--- src/rtl/brick_collide_if.sv ---
// Frame-strobe and ball/paddle inputs plus collision results of brick_collide,
// bundled for the game logic (master) and the collision engine (slave).
interface brick_collide_if;
  logic        tick;
  logic [9:0]  ballx;
  logic [9:0]  bally;
  logic [9:0]  padx;
  logic [15:0] topbotcol;
  logic [15:0] lrcol;
  logic        padcol;
  logic [2:0]  padang;
  logic [15:0] alive;
  logic [7:0]  score;
  logic        all_clear;

  modport master (
    output tick, ballx, bally, padx,
    input  topbotcol, lrcol, padcol, padang, alive, score, all_clear
  );

  modport slave (
    input  tick, ballx, bally, padx,
    output topbotcol, lrcol, padcol, padang, alive, score, all_clear
  );
endinterface

--- src/rtl/brick_collide.sv ---
// Per-frame ball vs 16-brick field and paddle collision engine, one brick per cycle.
// Optional macro BRICK_REGEN_EN: refill the brick field when the last brick dies.
module brick_collide #(
  parameter logic [9:0] BRICK_Y0 = 10'd20,
  parameter logic [9:0] PAD_Y    = 10'd220
) (
  input  logic            clk,
  input  logic            rst,
  brick_collide_if.slave  bus
);
  typedef enum logic [1:0] {IDLE, SCAN, REPORT} state_t;

  state_t      state_q, state_d;
  logic [3:0]  idx_q, idx_d;
  logic [9:0]  bx_q, bx_d, by_q, by_d, px_q, px_d;
  logic        hit_q, hit_d, wlr_q, wlr_d;
  logic [3:0]  widx_q, widx_d;
  logic [15:0] tb_q, tb_d, lr_q, lr_d;
  logic        pc_q, pc_d;
  logic [2:0]  pa_q, pa_d;
  logic [15:0] alive_q, alive_d;
  logic [7:0]  score_q, score_d;

  // Span of the brick under test, in 11 bits so edge math never wraps
  logic [10:0] x_lo, x_hi, y_lo, y_hi, bx11, by11, pad_hi;
  logic        in_span, hit_now, lr_now, pc_c;
  logic [5:0]  pdiff;
  logic [2:0]  pa_c;
  logic [15:0] alive_clr;

  always_comb begin
    bx11    = {1'b0, bx_q};
    by11    = {1'b0, by_q};
    x_lo    = {8'd0, idx_q[2:0]} * 11'd40;
    x_hi    = x_lo + 11'd39;
    y_lo    = {1'b0, BRICK_Y0} + (idx_q[3] ? 11'd10 : 11'd0);
    y_hi    = y_lo + 11'd9;
    in_span = (bx11 >= x_lo) && (bx11 <= x_hi) && (by11 >= y_lo) && (by11 <= y_hi);
    hit_now = alive_q[idx_q] && in_span;
    lr_now  = (bx11 == x_lo) || (bx11 == x_hi);

    pad_hi  = {1'b0, px_q} + 11'd39;
    pc_c    = (by_q == PAD_Y - 10'd1) && (bx_q >= px_q) && (bx11 <= pad_hi);
    // Offset is at most 39 on a hit, so the low 6 bits are exact
    pdiff   = bx_q[5:0] - px_q[5:0];
    pa_c    = pc_c ? 3'(pdiff >> 3) : 3'd0;

    alive_clr = alive_q & ~(16'h0001 << widx_q);
  end

  always_comb begin
    state_d = state_q;
    idx_d   = idx_q;
    bx_d    = bx_q;
    by_d    = by_q;
    px_d    = px_q;
    hit_d   = hit_q;
    wlr_d   = wlr_q;
    widx_d  = widx_q;
    tb_d    = tb_q;
    lr_d    = lr_q;
    pc_d    = pc_q;
    pa_d    = pa_q;
    alive_d = alive_q;
    score_d = score_q;
    unique case (state_q)
      IDLE: if (bus.tick) begin
        state_d = SCAN;
        idx_d   = 4'd0;
        bx_d    = bus.ballx;
        by_d    = bus.bally;
        px_d    = bus.padx;
        hit_d   = 1'b0;
        wlr_d   = 1'b0;
        widx_d  = 4'd0;
      end
      SCAN: begin
        // First hit in index order locks the winner for this frame
        if (hit_now && !hit_q) begin
          hit_d  = 1'b1;
          wlr_d  = lr_now;
          widx_d = idx_q;
        end
        idx_d = idx_q + 4'd1;
        if (idx_q == 4'd15) state_d = REPORT;
      end
      REPORT: begin
        state_d = IDLE;
        tb_d    = (hit_q && !wlr_q) ? (16'h0001 << widx_q) : 16'h0000;
        lr_d    = (hit_q &&  wlr_q) ? (16'h0001 << widx_q) : 16'h0000;
        pc_d    = pc_c;
        pa_d    = pa_c;
        if (hit_q) begin
          score_d = (score_q == 8'd255) ? 8'd255 : score_q + 8'd1;
`ifdef BRICK_REGEN_EN
          alive_d = (alive_clr == 16'h0000) ? 16'hFFFF : alive_clr;
`else
          alive_d = alive_clr;
`endif
        end
      end
      default: state_d = IDLE;
    endcase
  end

  always_ff @(posedge clk) begin
    if (rst) begin
      state_q <= IDLE;
      idx_q   <= 4'd0;
      bx_q    <= 10'd0;
      by_q    <= 10'd0;
      px_q    <= 10'd0;
      hit_q   <= 1'b0;
      wlr_q   <= 1'b0;
      widx_q  <= 4'd0;
      tb_q    <= 16'h0000;
      lr_q    <= 16'h0000;
      pc_q    <= 1'b0;
      pa_q    <= 3'd0;
      alive_q <= 16'hFFFF;
      score_q <= 8'd0;
    end else begin
      state_q <= state_d;
      idx_q   <= idx_d;
      bx_q    <= bx_d;
      by_q    <= by_d;
      px_q    <= px_d;
      hit_q   <= hit_d;
      wlr_q   <= wlr_d;
      widx_q  <= widx_d;
      tb_q    <= tb_d;
      lr_q    <= lr_d;
      pc_q    <= pc_d;
      pa_q    <= pa_d;
      alive_q <= alive_d;
      score_q <= score_d;
    end
  end

  assign bus.topbotcol = tb_q;
  assign bus.lrcol     = lr_q;
  assign bus.padcol    = pc_q;
  assign bus.padang    = pa_q;
  assign bus.alive     = alive_q;
  assign bus.score     = score_q;
  assign bus.all_clear = (alive_q == 16'h0000);
endmodule

--- src/flat_wrapper.sv ---
// flat-port wrapper written by rule: the top's interface ports become plain ports
module brick_collide_flat 
#(
  parameter logic [9:0] BRICK_Y0 = 10'd20,
  parameter logic [9:0] PAD_Y    = 10'd220
)
  (clk, rst, bus_tick, bus_ballx, bus_bally, bus_padx, bus_topbotcol, bus_lrcol, bus_padcol, bus_padang, bus_alive, bus_score, bus_all_clear);
  brick_collide_if bus_i ();
  input  logic clk;
  input  logic rst;
  input wire logic [$bits(bus_i.tick)-1:0] bus_tick;
  input wire logic [$bits(bus_i.ballx)-1:0] bus_ballx;
  input wire logic [$bits(bus_i.bally)-1:0] bus_bally;
  input wire logic [$bits(bus_i.padx)-1:0] bus_padx;
  output wire logic [$bits(bus_i.topbotcol)-1:0] bus_topbotcol;
  output wire logic [$bits(bus_i.lrcol)-1:0] bus_lrcol;
  output wire logic [$bits(bus_i.padcol)-1:0] bus_padcol;
  output wire logic [$bits(bus_i.padang)-1:0] bus_padang;
  output wire logic [$bits(bus_i.alive)-1:0] bus_alive;
  output wire logic [$bits(bus_i.score)-1:0] bus_score;
  output wire logic [$bits(bus_i.all_clear)-1:0] bus_all_clear;
  assign bus_i.tick = bus_tick;
  assign bus_i.ballx = bus_ballx;
  assign bus_i.bally = bus_bally;
  assign bus_i.padx = bus_padx;
  assign bus_topbotcol = bus_i.topbotcol;
  assign bus_lrcol = bus_i.lrcol;
  assign bus_padcol = bus_i.padcol;
  assign bus_padang = bus_i.padang;
  assign bus_alive = bus_i.alive;
  assign bus_score = bus_i.score;
  assign bus_all_clear = bus_i.all_clear;
  brick_collide #(.BRICK_Y0(BRICK_Y0), .PAD_Y(PAD_Y)) u_core (.clk(clk), .rst(rst), .bus(bus_i));
endmodule
--- config.mk ---
export PLATFORM = asap7
export DESIGN_NAME = brick_collide_flat
export DESIGN_NICKNAME = d
export VERILOG_FILES = /design/src/rtl/brick_collide_if.sv /design/src/rtl/brick_collide.sv /design/src/flat_wrapper.sv
export SDC_FILE = /design/constraint.sdc
export NUM_CORES = 1
export LEC_CHECK = 0
export ABC_AREA = 1
export BUFFER_PORTS_ARGS = -buffer_cell BUFx4_ASAP7_75t_R
export CAP_MARGIN = 5
export CORE_ASPECT_RATIO = 0.5
export CORE_UTILIZATION = 38
export CORNER = TC
export CTS_BUF_LIST = BUFx8_ASAP7_75t_R
export DETAILED_ROUTE_END_ITERATION = 12
export PLACE_DENSITY_LB_ADDON = 0.12
export SLEW_MARGIN = 20
export SYNTH_ARGS = -nofsm -noshare
export SYNTH_HDL_FRONTEND = slang
export SYNTH_SLANG_ARGS = --single-unit
--- constraint.sdc ---
# times in ps, capacitances in fF
create_clock -name clk -period 700 [get_ports clk]
set_clock_uncertainty 5 [all_clocks]
set_input_delay 140 -clock clk [delete_from_list [all_inputs] [get_ports clk]]
set_output_delay 140 -clock clk [all_outputs]
set_load 2 [all_outputs]
---- Word level (Yosys, flattened, before mapping) ----
Index checks and enable logic that the tools add are counted.
operators by class
  $add $sub $neg .......................... 7
  multipliers ............................. 1
  order comparisons ....................... 7
  eq/ne operators ......................... 10
  shifts and indexed selects .............. 1
  muxes and demuxes ....................... 19
  bitwise operators ....................... 2
  reduce and logical (&&, ||, !) cells .... 20
operators by type and width
  operator                                              number
  <= comparator 10 x 11 -> 1 bit                        3
  2-to-1 mux 16 bit                                     2
  bitwise AND 16 bit                                    1
  logical NOT 16 bit                                    1
  NOT 16 bit                                            1
  one-hot mux 4 bit (2 select lines)                    2
  left shift 1 x 4 -> 16 bit, first input constant      1
  2-to-1 mux 4 bit                                      3
  adder 10 x 6 -> 11 bit, second input constant         1
  adder 11 x 4 -> 11 bit, second input constant         1
  adder 5 x 11 -> 11 bit, first input constant          1
  equality test 10 x 11 -> 1 bit                        1
  greater-or-equal comparator 10 x 11 -> 1 bit          1
  adder 9 x 6 -> 10 bit, second input constant          1
  equality test 10 x 8 -> 1 bit, second input constant  1
  equality test 10 x 9 -> 1 bit                         1
  greater-or-equal comparator 10 bit                    1
  greater-or-equal comparator 10 x 9 -> 1 bit           1
  logical AND 1 bit                                     9
  adder 8 x 1 -> 8 bit, second input constant           1
  equality test 8 bit, second input constant            1
  2-to-1 mux 8 bit                                      1
  AND reduction 2 bit                                   4
  multiplier 3 x 3 -> 6 bit, second input constant      1
  other kinds (19)                                      26
storage, ports and cells
  bits in registers ....................... 102
  output and inout port bits .............. 61

---- Logic depth before layout (Yosys ltp) ----
Gate-level depths: netlist of run 1.
  depth after elaboration ................. 10
  mapped depth ............................ 15

---- Worst setup path before layout of run 1 ----
Ideal clock, no wire load.
  path kind ............................... reg-to-reg
  start point ............................. register u_core.px_q[0]
  end point ............................... register u_core.pa_q[1], in the netlist u_core.bus.padang[1]
  library setup time ...................... 8.2 ps
  arrival time ............................ 347.7 ps
  setup slack ............................. 339.1 ps
  cell stages (with the launch flop) ...... 14
  cell sequence ........................... DFFHQNx1 -> INVx1 -> NAND2x1 -> MAJx2 -> MAJx2 -> FAx1 -> MAJx2 -> OAI21x1 -> AO21x1 -> AO221x1 -> NAND2x1 -> AOI21x1 -> NAND2x1 -> AOI21x1
between the ends
  longest elaborated chain between the ends .. 4
  elaborated cells on any way between the ends .. 7
ends and longest elaborated chain
  what                                                                          RTL line                                  RTL
  start: declaration                                                            brick_collide.sv:15                       logic [9:0] bx_q, bx_d, by_q, by_d, px_q, px_d;
  start signal: assignment                                                      brick_collide.sv:127                      px_q <= px_d;
  adder 10 x 6 -> 11 bit or greater-or-equal comparator 10 bit (tied branches)  brick_collide.sv:42, brick_collide.sv:43
  <= comparator 10 x 11 -> 1 bit or logical AND 1 bit (tied branches)           brick_collide.sv:43                       pc_c = (by_q == PAD_Y - 10'd1) && (bx_q >= px_q) && (bx11 <= pad_hi);
  logical AND 1 bit                                                             brick_collide.sv:43
  2-to-1 mux 3 bit (*)                                                          brick_collide.sv:46                       pa_c = pc_c ? 3'(pdiff >> 3) : 3'd0;
  end signal: assignment                                                        brick_collide.sv:134                      pa_q <= pa_d;
  end: declaration                                                              brick_collide.sv:20                       logic [2:0] pa_q, pa_d;
Every way passes the cells marked *; elsewhere a longest branch is shown, timed or not.
A chain may end at the register's enable or synchronous reset.

---- Final worst setup path of run 1 ----
  start point ............................. register u_core.idx_q[0]
  end point ............................... register u_core.widx_q[2]
between the ends
  longest elaborated chain between the ends .. 10
  elaborated cells on any way between the ends .. 13
ends and longest elaborated chain
  what                                          RTL line              RTL
  start: declaration                            brick_collide.sv:14   logic [3:0] idx_q, idx_d;
  start signal: assignment                      brick_collide.sv:124  idx_q <= idx_d;
  multiplier 3 x 3 -> 6 bit                     brick_collide.sv:34   x_lo = {8'd0, idx_q[2:0]} * 11'd40;
  adder 9 x 6 -> 10 bit                         brick_collide.sv:35   x_hi = x_lo + 11'd39;
  <= comparator 10 x 11 -> 1 bit                brick_collide.sv:38   in_span = (bx11 >= x_lo) && (bx11 <= x_hi) && (by11 >= y_lo) && (by11 <= y_hi);
  logical AND 1 bit (3 in a row)                brick_collide.sv:38
  logical AND 1 bit (*)                         brick_collide.sv:39   hit_now = alive_q[idx_q] && in_span;
  logical AND 1 bit (*)                         brick_collide.sv:79   if (hit_now && !hit_q) begin
  inequality test 2 x 1 -> 1 bit (no line) (*)  -
  AND reduction 3 bit (no line) (*)             -
  end signal: assignment                        brick_collide.sv:130  widx_q <= widx_d;
  end: declaration                              brick_collide.sv:17   logic [3:0] widx_q, widx_d;
Every way passes the cells marked *; elsewhere a longest branch is shown, timed or not. The select of a mux whose other input is x is not followed.

==> flow_summary.json, run 1 <==
{
  "rsz0062_at_grt": "false",
  "cts_tree": "built",
  "tritoncts.num_buffers": 9,
  "grt_overflow_total": 0,
  "critPathRequiredTime_ps": 737,
  "placement_rows": 39,
  "io_buffers": 93,
  "worstMarginPinSlew_ps": 226,
  "die_h_um": 12.6,
  "num_io_pins": 94,
  "placedCellCount": 844,
  "final_worst_path_cycle_share": 0.600,
  "vias_in_the_first_global_route": 5765,
  "post_cts_resized": 0,
  "critical-path-slowest-cell": "DFFHQNx1_ASAP7_75t_R",
  "hold_path.startpoint": "u_core.bus.score[7]$_SDFFE_PP0P_",
  "post-route-worst-setup-slack_ps": 280,
  "floorplan.initialDensity": 0.385,
  "timing.final.max_slew_violations": 0,
  "synthesis.yosys.warnings": 1,
  "tritoncts_num_sinks": 102,
  "leakage_power_nw": 96.0,
  "crit_path_cell_trace": "INVx1, AO21x1, NAND2x2, XOR2x1, OR2x2, NAND2x1, AOI21x1, NOR2x2, NAND3x2, NAND3x1, AOI21x1",
  "drt.antenna.violating_nets": 0,
  "synth.distinct_cells": 43,
  "worst_hold_path.num_cells": 1,
  "cp-start-kind": "register",
  "synthesized_area_um2": 86.1,
  "final_cell_count_no_fill": 860,
  "async_reset_ff_frac": 0,
  "crit_fanout": 11,
  "detailroute.via_count": 6083,
  "cp_common_cell": "AOI21x1_ASAP7_75t_R",
  "routabilityCongestion": 0.558,
  "ctsHoldBuffers": 0,
  "finalInstanceArea_um2": 97.2,
  "area.growth.synth_to_final_pct": 12.8,
  "fp.coreArea_um2": 223,
  "fmax_mhz": 2380,
  "worstHoldEndpoint": "u_core.bus.score[6]$_SDFFE_PP0P_",
  "setup.reg_to_reg.worst_slack_ps": 280,
  "routed_wire_length_per_instance_um": 2.17,
  "synth_ff_type": "DFFHQNx1_ASAP7_75t_R",
  "layout-drive-gt1-share": 0.352,
  "critical-path-max-stage-delay_ps": 95,
  "clk_path_buf_depth": 2,
  "status": "complete, no violations",
  "clock_period_minus_final_worst_setup_slack_ps": 420,
  "netlist_instances": 710,
  "drt_drc_violations_left": 0,
  "min-delay-path-class": "register to register",
  "setup-tns-final_ps": 0,
  "setup_viol": 0,
  "cp-end-kind": "register",
  "grt_first_pass_wirelength_um": 2920,
  "preCtsSetupSlack_ps": 284,
  "cellPowerDensity_nw_per_um2": 3860,
  "synth.yosys.seq_area_share": 0.345,
  "totalWireLength_um": 1870,
  "syn-mean-instance-area_um2": 0.121,
  "worstPathBufferInverterCount": 1,
  "worst-setup-path-type": "register to register",
  "floorplan.die_area_um2": 294,
  "die_width_um": 23.3,
  "number_of_hold_violations_in_the_final_report": 0,
  "timing.critical_path.depth": 11,
  "crit-reg2reg-capture": "u_core.widx_q[2]$_SDFFE_PP0P_",
  "first_pass_iters": 4,
  "insertion_delay_ps": 59,
  "postSynthRegisterBits": 102,
  "slew_headroom": 0.295,
  "post-cts-setup-buffers": 0,
  "dp_hpwl_um": 1370,
  "power.total_w": 0.000375,
  "worst_r2r_startpoint": "u_core.idx_q[0]$_SDFFE_PP0P_",
  "grt_max_degree": 52,
  "postSynthNetCount": 745,
  "postPlaceCellArea_um2": 94.7,
  "irDropWorstVdd_mv": 1.61,
  "cap_viol_max_count": 0,
  "clock-root-buffer": "BUFx8_ASAP7_75t_R",
  "grt_use_total": 0.0770,
  "h-tree-depth": 3,
  "detailed_route_vias_per_instance": 7.07,
  "critical_path_arrival_ps": 457,
  "fin_nets": 812,
  "worst_r2r_path_depth": 11,
  "drtIter0Drc": 134,
  "clkSlewWorstSetupHoldPaths_ps": 23,
  "critical_path.top_delay_family": "simple AND/OR/NAND/NOR gates",
  "antenna_cells_inserted": 0
}
-- routing by layer --
| layer | track usage | vias to the layer above | wire length [um] |
|---|---|---|---|
| M7 | 0 | - | 0 |
| M6 | 0 | 0 | 0 |
| M5 | 0.0172 | 0 | 53 |
| M4 | 0.0258 | 74 | 110 |
| M3 | 0.145 | 235 | 854 |
| M2 | 0.189 | 3311 | 849 |
| M1 | - | 2463 | - |
-- layout by cell type, fill, tap and decap left out, types with 4 or more instances in the layout --
| cell type | n |
|---|---|
| OA21x2_ASAP7_75t_R | 66 |
| AOI221x1_ASAP7_75t_R | 4 |
| NAND3x1_ASAP7_75t_R | 12 |
| OAI21x1_ASAP7_75t_R | 17 |
| AND3x1_ASAP7_75t_R | 11 |
| AO21x1_ASAP7_75t_R | 42 |
| NOR2x2_ASAP7_75t_R | 8 |
| XOR2x2_ASAP7_75t_R | 15 |
| MAJx2_ASAP7_75t_R | 6 |
| BUFx8_ASAP7_75t_R | 9 |
| OR3x1_ASAP7_75t_R | 10 |
| DFFHQNx1_ASAP7_75t_R | 102 |
| AO32x1_ASAP7_75t_R | 22 |
| BUFx4_ASAP7_75t_R | 93 |
| AND4x1_ASAP7_75t_R | 21 |
| AOI22x1_ASAP7_75t_R | 4 |
| NOR2x1_ASAP7_75t_R | 41 |
| INVx2_ASAP7_75t_R | 7 |
| AO22x1_ASAP7_75t_R | 6 |
| NAND2x1_ASAP7_75t_R | 58 |
| AOI21x1_ASAP7_75t_R | 23 |
| AND2x2_ASAP7_75t_R | 37 |
| OA211x2_ASAP7_75t_R | 9 |
| INVx1_ASAP7_75t_R | 120 |
| INVx4_ASAP7_75t_R | 4 |
| NAND2x2_ASAP7_75t_R | 4 |
-- cell type report --
type	instances	area (um2)
Multi-Input combinational cell	438	46.9
Inverter	130	5.98
Sequential cell	102	29.7
Fill cell	1208	126
Clock inverter	7	0.889
Clock buffer	9	1.57
Timing Repair Buffer	96	9.75
Tap cell	78	2.27
-- flip-flops by register name (all words and copies together) (netlist names), 2 cells and up --
register / flops
u_core.bus.alive: 16
u_core.bus.lrcol: 16
u_core.bus.topbotcol: 16
u_core.bx_q: 10
u_core.by_q: 10
u_core.px_q: 10
u_core.bus.score: 8
u_core.idx_q: 4
u_core.widx_q: 4
u_core.bus.padang: 3
u_core.state_q: 2
-- Yosys cell counts (all sizes together) (21+ instances only) --
cell type | count | area share
INV | 130 | 0.069
DFFHQN | 102 | 0.35
OA21 | 66 | 0.078
NAND2 | 62 | 0.066
NOR2 | 49 | 0.055
AO21 | 44 | 0.045
BUF | 40 | 0.040
AND2 | 37 | 0.038
AOI21 | 23 | 0.031
AO32 | 22 | 0.030
AND4 | 21 | 0.025
-- power by group --
part	switching, W	total [W]	leakage (nW)	internal, W
registers	0.00000811	0.000186	22.4	0.000177
clock network	0.0000666	0.000116	2.98	0.0000497
logic	0.0000388	0.0000732	70.6	0.0000343
-- cell families (layout without fill, tap and decap cells) --
logic type / after synthesis / count (layout) / share of synthesized area
AOI/OAI and AO/OA: 201 / 201 / 0.256
xor gates and xnor gates: 19 / 19 / 0.0357
adders and majority gates: 8 / 8 / 0.0139
buffers and inverters: 170 / 242 / 0.109
DFF: 102 / 102 / 0.345
and+or+nand+nor: 210 / 210 / 0.240
-- how the worst max path moves through the flow --
stage / endpoint / startpoint
after CTS: u_core.widx_q[2]$_SDFFE_PP0P_ / u_core.idx_q[0]$_SDFFE_PP0P_
after global placement: u_core.widx_q[2]$_SDFFE_PP0P_ / u_core.idx_q[0]$_SDFFE_PP0P_
final: u_core.widx_q[2]$_SDFFE_PP0P_ / u_core.idx_q[0]$_SDFFE_PP0P_
after detailed placement: u_core.widx_q[2]$_SDFFE_PP0P_ / u_core.idx_q[0]$_SDFFE_PP0P_
after global routing: u_core.widx_q[0]$_SDFFE_PP0P_ / u_core.idx_q[0]$_SDFFE_PP0P_
after floorplan: u_core.bus.padang[1]$_SDFFE_PP0P_ / u_core.px_q[0]$_SDFFE_PP0P_
-- worst register-to-register path: cells and delay by family, from the launching register on --
kind                      cells  stage delay (ps)
xor gates and xnor gates      1               28
AOI/OAI and AO/OA             3               81
buffers and inverters         1               71
DFF                           1               95
and+or+nand+nor               6              124
-- per-stage QoR --
stage / hold slack [ps] / utilization
2_1_floorplan: 46.4 / -
5_1_grt: 49.9 / 0.435
3_5_place_dp: 48.4 / 0.424
4_1_cts: 48.4 / 0.435
6_report: 48.2 / 0.435
3_3_place_gp: 47.3 / 0.424
Note: power is estimated with default switching activity, not from simulation.
==> run 2, diff against run 1 <==
- clock period: 700 -> 380 ps (I/O delays scaled with it)
==> flow_summary.json, run 2 (same netlist as run 1, synthesis figures left out) <==
{
  "status": "complete, no violations",
  "first_pass_iters": 4,
  "crit-reg2reg-capture": "u_core.bus.padang[0]$_SDFFE_PP0P_",
  "critical-path-slowest-cell": "DFFHQNx1_ASAP7_75t_R",
  "commonest_non_fill_non_tap_cell_in_the_layout": "INVx1_ASAP7_75t_R",
  "crit_path_cell_trace": "INVx4, NOR2x1, NAND2x1, OAI21x1, NAND3x1, NOR2x1, NOR2x1, NAND3x1, INVx1, NAND2x1, AOI21x1, NAND2x1, AOI21x1",
  "totalWireLength_um": 1910,
  "antenna_cells_inserted": 0,
  "placement_rows": 39,
  "detailroute.via_count": 6230,
  "cp-startpoint": "u_core.px_q[5]$_SDFFE_PP0P_",
  "irDropWorstVdd_mv": 4.01,
  "post_cts_resized": 0,
  "clock_period_minus_final_worst_setup_slack_ps": 359,
  "worstMarginPinSlew_ps": 141,
  "preCtsSetupSlack_ps": 21.5,
  "route.layer.m2.wl_um": 880,
  "h-tree-depth": 3,
  "area.growth.synth_to_final_pct": 15.4,
  "die_h_um": 12.6,
  "io_buffers": 93,
  "setup_viol": 0,
  "routed_wire_length_per_instance_um": 2.18,
  "grt_overflow_total": 0,
  "clock-root-buffer": "BUFx8_ASAP7_75t_R",
  "fmax_mhz": 2790,
  "cp-end-kind": "register",
  "cap_viol_max_count": 0,
  "rsz0062_at_grt": "false",
  "tritoncts.num_buffers": 9,
  "clk_path_buf_depth": 2,
  "insertion_delay_ps": 60,
  "worst_r2r_startpoint": "u_core.px_q[5]$_SDFFE_PP0P_",
  "slew_headroom": 0.559,
  "post-cts-setup-buffers": 0,
  "grt_max_degree": 50,
  "most-common-layout-cells": "120 x INVx1_ASAP7_75t_R, 102 x DFFHQNx1_ASAP7_75t_R, 93 x BUFx4_ASAP7_75t_R",
  "vias_in_the_first_global_route": 5726,
  "tritoncts_num_sinks": 102,
  "power.total_w": 0.000705,
  "ctsHoldBuffers": 0,
  "cts_tree": "built",
  "cellPowerDensity_nw_per_um2": 7100,
  "floorplan.die_area_um2": 294,
  "route.m3.wl_um": 838,
  "worst-setup-path-type": "register to register",
  "min-delay-path-class": "input pin to register",
  "num_io_pins": 94,
  "dp_hpwl_um": 1430,
  "critical-path-max-stage-delay_ps": 83,
  "floorplan.initialDensity": 0.385,
  "drt.antenna.violating_nets": 0,
  "critPathRequiredTime_ps": 419,
  "worst_r2r_path_depth": 13,
  "crit_fanout": 6,
  "setup-tns-final_ps": 0,
  "fillerInstances": 1184,
  "detailed_route_vias_per_instance": 7.10,
  "worst_hold_path.num_cells": 2,
  "timing.final.max_slew_violations": 0,
  "routabilityCongestion": 0.550,
  "grt_use_total": 0.0808,
  "cp-start-kind": "register",
  "grt_first_pass_wirelength_um": 2990,
  "clkSlewWorstSetupHoldPaths_ps": 21,
  "fin_nets": 829,
  "die_width_um": 23.3,
  "fp.coreArea_um2": 223,
  "critical_path_arrival_ps": 398,
  "leakage_power_nw": 99.3,
  "wl_m4_um": 127,
  "highest_routed_metal_layer": "M5",
  "drtIter0Drc": 159,
  "setup.reg_to_reg.worst_slack_ps": 21,
  "drt_drc_violations_left": 0,
  "final_worst_path_cycle_share": 0.944,
  "post-route-worst-setup-slack_ps": 21.3,
  "layout-drive-gt1-share": 0.365,
  "crit_path_end": "u_core.bus.padang[0]$_SDFFE_PP0P_",
  "number_of_hold_violations_in_the_final_report": 0
}
-- run 2: cell types whose count changed in the layout (fill, tap and decap cells not counted), sizes merged --
cell and change:
INV -2, BUF +17, CKINVDC +2
-- run 2: where the power goes --
| group | switching, W | internal (W) |
|---|---|---|
| Sequential | 0.0000117 | 0.000327 |
| Clock | 0.000130 | 0.0000937 |
| Combinational | 0.0000763 | 0.0000671 |
-- run 2: critical path: cells and delay by family (launching register included) --
kind,cells,cell delay (ps)
flip-flops,1,83
AND/OR/NAND/NOR,8,154
buffers and inverters,2,40
AO/OA/AOI/OAI,3,58
-- run 2: final cells by class --
class | instances | area (um2) | area share
clock buffers | 9 | 1.57 | 0.0158
multi-input cells | 438 | 46.9 | 0.472
well taps | 78 | 2.27 | 0.0229
flip-flops and latches | 102 | 29.7 | 0.299
clock inverters | 7 | 1.40 | 0.0141
repair buffers | 113 | 11.5 | 0.115
inverters | 130 | 5.98 | 0.0601
-- run 2: how the worst min path moves through the flow --
stage | startpoint | endpoint
finish | bus_ballx[3] | u_core.bx_q[3]$_SDFFE_PP0P_
global route | bus_ballx[3] | u_core.bx_q[3]$_SDFFE_PP0P_
CTS | bus_ballx[3] | u_core.bx_q[3]$_SDFFE_PP0P_
detailed placement | u_core.bus.score[7]$_SDFFE_PP0P_ | u_core.bus.score[6]$_SDFFE_PP0P_
global placement | u_core.bus.score[7]$_SDFFE_PP0P_ | u_core.bus.score[6]$_SDFFE_PP0P_
floorplan | u_core.bus.score[7]$_SDFFE_PP0P_ | u_core.bus.score[6]$_SDFFE_PP0P_
-- run 2: layer usage --
metal | global-route usage | vias up
M6 | 0 | 0
M4 | 0.0317 | 79
M3 | 0.141 | 242
M7 | 0 | -
M2 | 0.203 | 3411
M5 | 0.0226 | 0
M1 | - | 2498
-- run 2: metrics by stage --
stage	hold slack (ps)	instance area, um2	utilization	cells
6_report	40.2	99.4	0.445	877
5_1_grt	34.8	99.4	0.445	877
4_1_cts	38.6	99.4	0.445	877
3_5_place_dp	47.4	96.4	0.431	861
3_3_place_gp	47.0	96.4	0.431	861
2_1_floorplan	46.4	86.1	-	710
==> run 3, diff against run 2 <==
- ABC_AREA: 1 -> not set
- CORE_UTILIZATION: 38 -> 54
- SLEW_MARGIN: 20 -> not set
==> flow_summary.json, run 3 <==
{
  "die_h_um": 10.9,
  "cp-start-kind": "register",
  "number_of_hold_violations_in_the_final_report": 0,
  "routabilityCongestion": 0.571,
  "setup-tns-final_ps": 0,
  "power.total_w": 0.000688,
  "grt_max_degree": 39,
  "h-tree-depth": 3,
  "final_core_util": 0.636,
  "antenna_cells_inserted": 0,
  "worstMarginPinSlew_ps": 218,
  "grt_overflow_total": 0,
  "cp-end-kind": "register",
  "grt_first_pass_wirelength_um": 2700,
  "drt.antenna.violating_nets": 0,
  "critical_path_arrival_ps": 416,
  "cap_viol_max_count": 0,
  "layout-drive-gt1-share": 0.446,
  "async_reset_ff_frac": 0,
  "drt_drc_violations_left": 0,
  "tritoncts.num_buffers": 9,
  "postSynthRegisterBits": 102,
  "first_pass_iters": 4,
  "most-common-layout-cells": "102 x DFFHQNx1_ASAP7_75t_R, 95 x INVx1_ASAP7_75t_R, 93 x BUFx4_ASAP7_75t_R",
  "critical-path-max-stage-delay_ps": 59,
  "synthMostInstantiatedCell": "DFFHQNx1_ASAP7_75t_R",
  "crit_path_cell_trace": "INVx2, NAND2x1, MAJx2, MAJx2, FAx1, FAx1, XNOR2x2, XNOR2x2, AND3x1, OA211x2, OA21x2",
  "dp_hpwl_um": 1300,
  "area.growth.synth_to_final_pct": 14.3,
  "critical_path.top_delay_family": "adder cells",
  "placement_rows": 32,
  "floorplan.initialDensity": 0.556,
  "synth.distinct_cells": 45,
  "synth.top_cell.area_share": 0.350,
  "synth.yosys.seq_area_share": 0.350,
  "clkSlewWorstSetupHoldPaths_ps": 24,
  "setup_viol": 0,
  "critPathRequiredTime_ps": 427,
  "io_buffers": 93,
  "clock-root-buffer": "BUFx8_ASAP7_75t_R",
  "cellPowerDensity_nw_per_um2": 7070,
  "post-route-worst-setup-slack_ps": 10.9,
  "timing.final.max_slew_violations": 0,
  "tritoncts_num_sinks": 102,
  "critical-path-slowest-cell": "DFFHQNx1_ASAP7_75t_R",
  "totalWireLength_um": 1700,
  "drtIter0Drc": 171,
  "commonest_non_fill_non_tap_cell_in_the_layout": "DFFHQNx1_ASAP7_75t_R",
  "slew_headroom": 0.320,
  "synthesis.yosys.warnings": 1,
  "fillerInstances": 880,
  "synth_area_leader_cell": "DFFHQNx1_ASAP7_75t_R",
  "grt_use_total": 0.0948,
  "clock_period_minus_final_worst_setup_slack_ps": 369,
  "clk_path_buf_depth": 2,
  "num_io_pins": 94,
  "rsz0062_at_grt": "false",
  "detailroute.via_count": 6268,
  "fp.coreArea_um2": 153,
  "irDropWorstVdd_mv": 2.36,
  "die_width_um": 19.8,
  "leakage_power_nw": 99.6,
  "synth.area.top_cells": "DFFHQNx1_ASAP7_75t_R 35%, OA211x2_ASAP7_75t_R 7.5%, OAI22x1_ASAP7_75t_R 5.8%",
  "synth_ff_type": "DFFHQNx1_ASAP7_75t_R",
  "vias_in_the_first_global_route": 5581,
  "insertion_delay_ps": 58,
  "crit_fanout": 3,
  "detailed_route_vias_per_instance": 7.56,
  "worstPathBufferInverterCount": 1,
  "status": "complete, no violations",
  "final_worst_path_cycle_share": 0.971,
  "floorplan.die_area_um2": 215,
  "netlist_instances": 679,
  "fmax_mhz": 2710,
  "worst-setup-path-type": "register to register",
  "preCtsSetupSlack_ps": 15.0,
  "min-delay-path-class": "input pin to register",
  "postSynthNetCount": 714,
  "synthesized_area_um2": 85.1,
  "fin_nets": 796,
  "syn-mean-instance-area_um2": 0.125,
  "cts_tree": "built",
  "ctsHoldBuffers": 0,
  "routed_wire_length_per_instance_um": 2.05,
  "ys_top_cells_by_count": "102 x DFFHQNx1_ASAP7_75t_R, 97 x INVx1_ASAP7_75t_R, 55 x OA211x2_ASAP7_75t_R, 44 x AND2x2_ASAP7_75t_R, 44 x OR2x2_ASAP7_75t_R"
}
-- run 3: cell count changes in the layout (fill, tap and decap cells not counted), moves of 18 or more --
cell and change:
NOR2x1_ASAP7_75t_R -33, OAI22x1_ASAP7_75t_R +31, OA211x2_ASAP7_75t_R +46, AOI21x1_ASAP7_75t_R -18
NAND2x1_ASAP7_75t_R -19, AO32x1_ASAP7_75t_R -19, OA21x2_ASAP7_75t_R -36, INVx1_ASAP7_75t_R -25
OR2x2_ASAP7_75t_R +42
-- run 3: path summary, 6_finish.rpt --
check	from	cells past startpoint	slack [ps]	end
hold / removal	bus_ballx[8]	2	49	u_core.bx_q[8]$_SDFFE_PP0P_
setup / recovery	u_core.px_q[0]$_SDFFE_PP0P_	11	11	u_core.bus.padang[2]$_SDFFE_PP0P_
hold reg to reg	u_core.bus.score[7]$_SDFFE_PP0P_	1	54	u_core.bus.score[7]$_SDFFE_PP0P_
setup reg to reg	u_core.px_q[0]$_SDFFE_PP0P_	11	11	u_core.bus.padang[2]$_SDFFE_PP0P_
-- run 3: area by class of cell --
class,count,area [um2],area share
multi-input cells,433,47.0,0.483
flip-flops and latches,102,29.7,0.306
repair buffers,116,11.6,0.119
inverters,99,4.39,0.0451
well taps,64,1.87,0.0192
clock buffers,9,1.57,0.0162
clock inverters,6,1.08,0.0111
-- run 3: worst reg2reg max path, delay by kind of cell (launching register included) --
kind | cells | stage delay [ps]
adders and majority gates | 4 | 127
AOI/OAI and AO/OA | 2 | 59
DFF | 1 | 59
xor gates and xnor gates | 2 | 72
buffers and inverters | 1 | 16
and+or+nand+nor | 2 | 27
-- run 3: stage by stage --
stage          hold WS, ps  std cells  area (um2)
6_report              49.4        829        97.3
5_1_grt               46.7        829        97.3
4_1_cts               47.9        829        97.3
3_5_place_dp          52.5        814        94.6
3_3_place_gp          52.0        814        94.6
2_1_floorplan         49.7        679        85.1
-- run 3: per-layer routing --
| layer | routed length [um] | GRT usage |
|---|---|---|
| M2 | 711 | 0.234 |
| M3 | 781 | 0.181 |
| M6 | 0 | 0 |
| M5 | 32 | 0.0167 |
| M7 | 0 | 0 |
| M4 | 175 | 0.0294 |
-- run 3: logic make-up (layout without fill, tap and decap cells) --
family | count (synthesis) | in the layout | synth area share
XOR/XNOR | 18 | 18 | 0.0341
adder cells (fa/ha/maj) | 6 | 6 | 0.0110
AND/OR/NAND/NOR | 218 | 218 | 0.234
AO/OA/AOI/OAI | 191 | 191 | 0.273
buffers and inverters | 144 | 230 | 0.0980
flip-flops | 102 | 102 | 0.350
-- run 3: where the power goes --
part	switching (W)	total (W)	internal [W]
Combinational	0.0000659	0.000135	0.0000686
Clock	0.000124	0.000216	0.0000920
Sequential	0.0000111	0.000338	0.000326
Total	0.000201	0.000688	0.000487
-- run 3: what timing repair did --
action,in CTS,in global routing
setup buffers,0,0
setup endpoints to repair,0,1
gates resized for setup,0,1
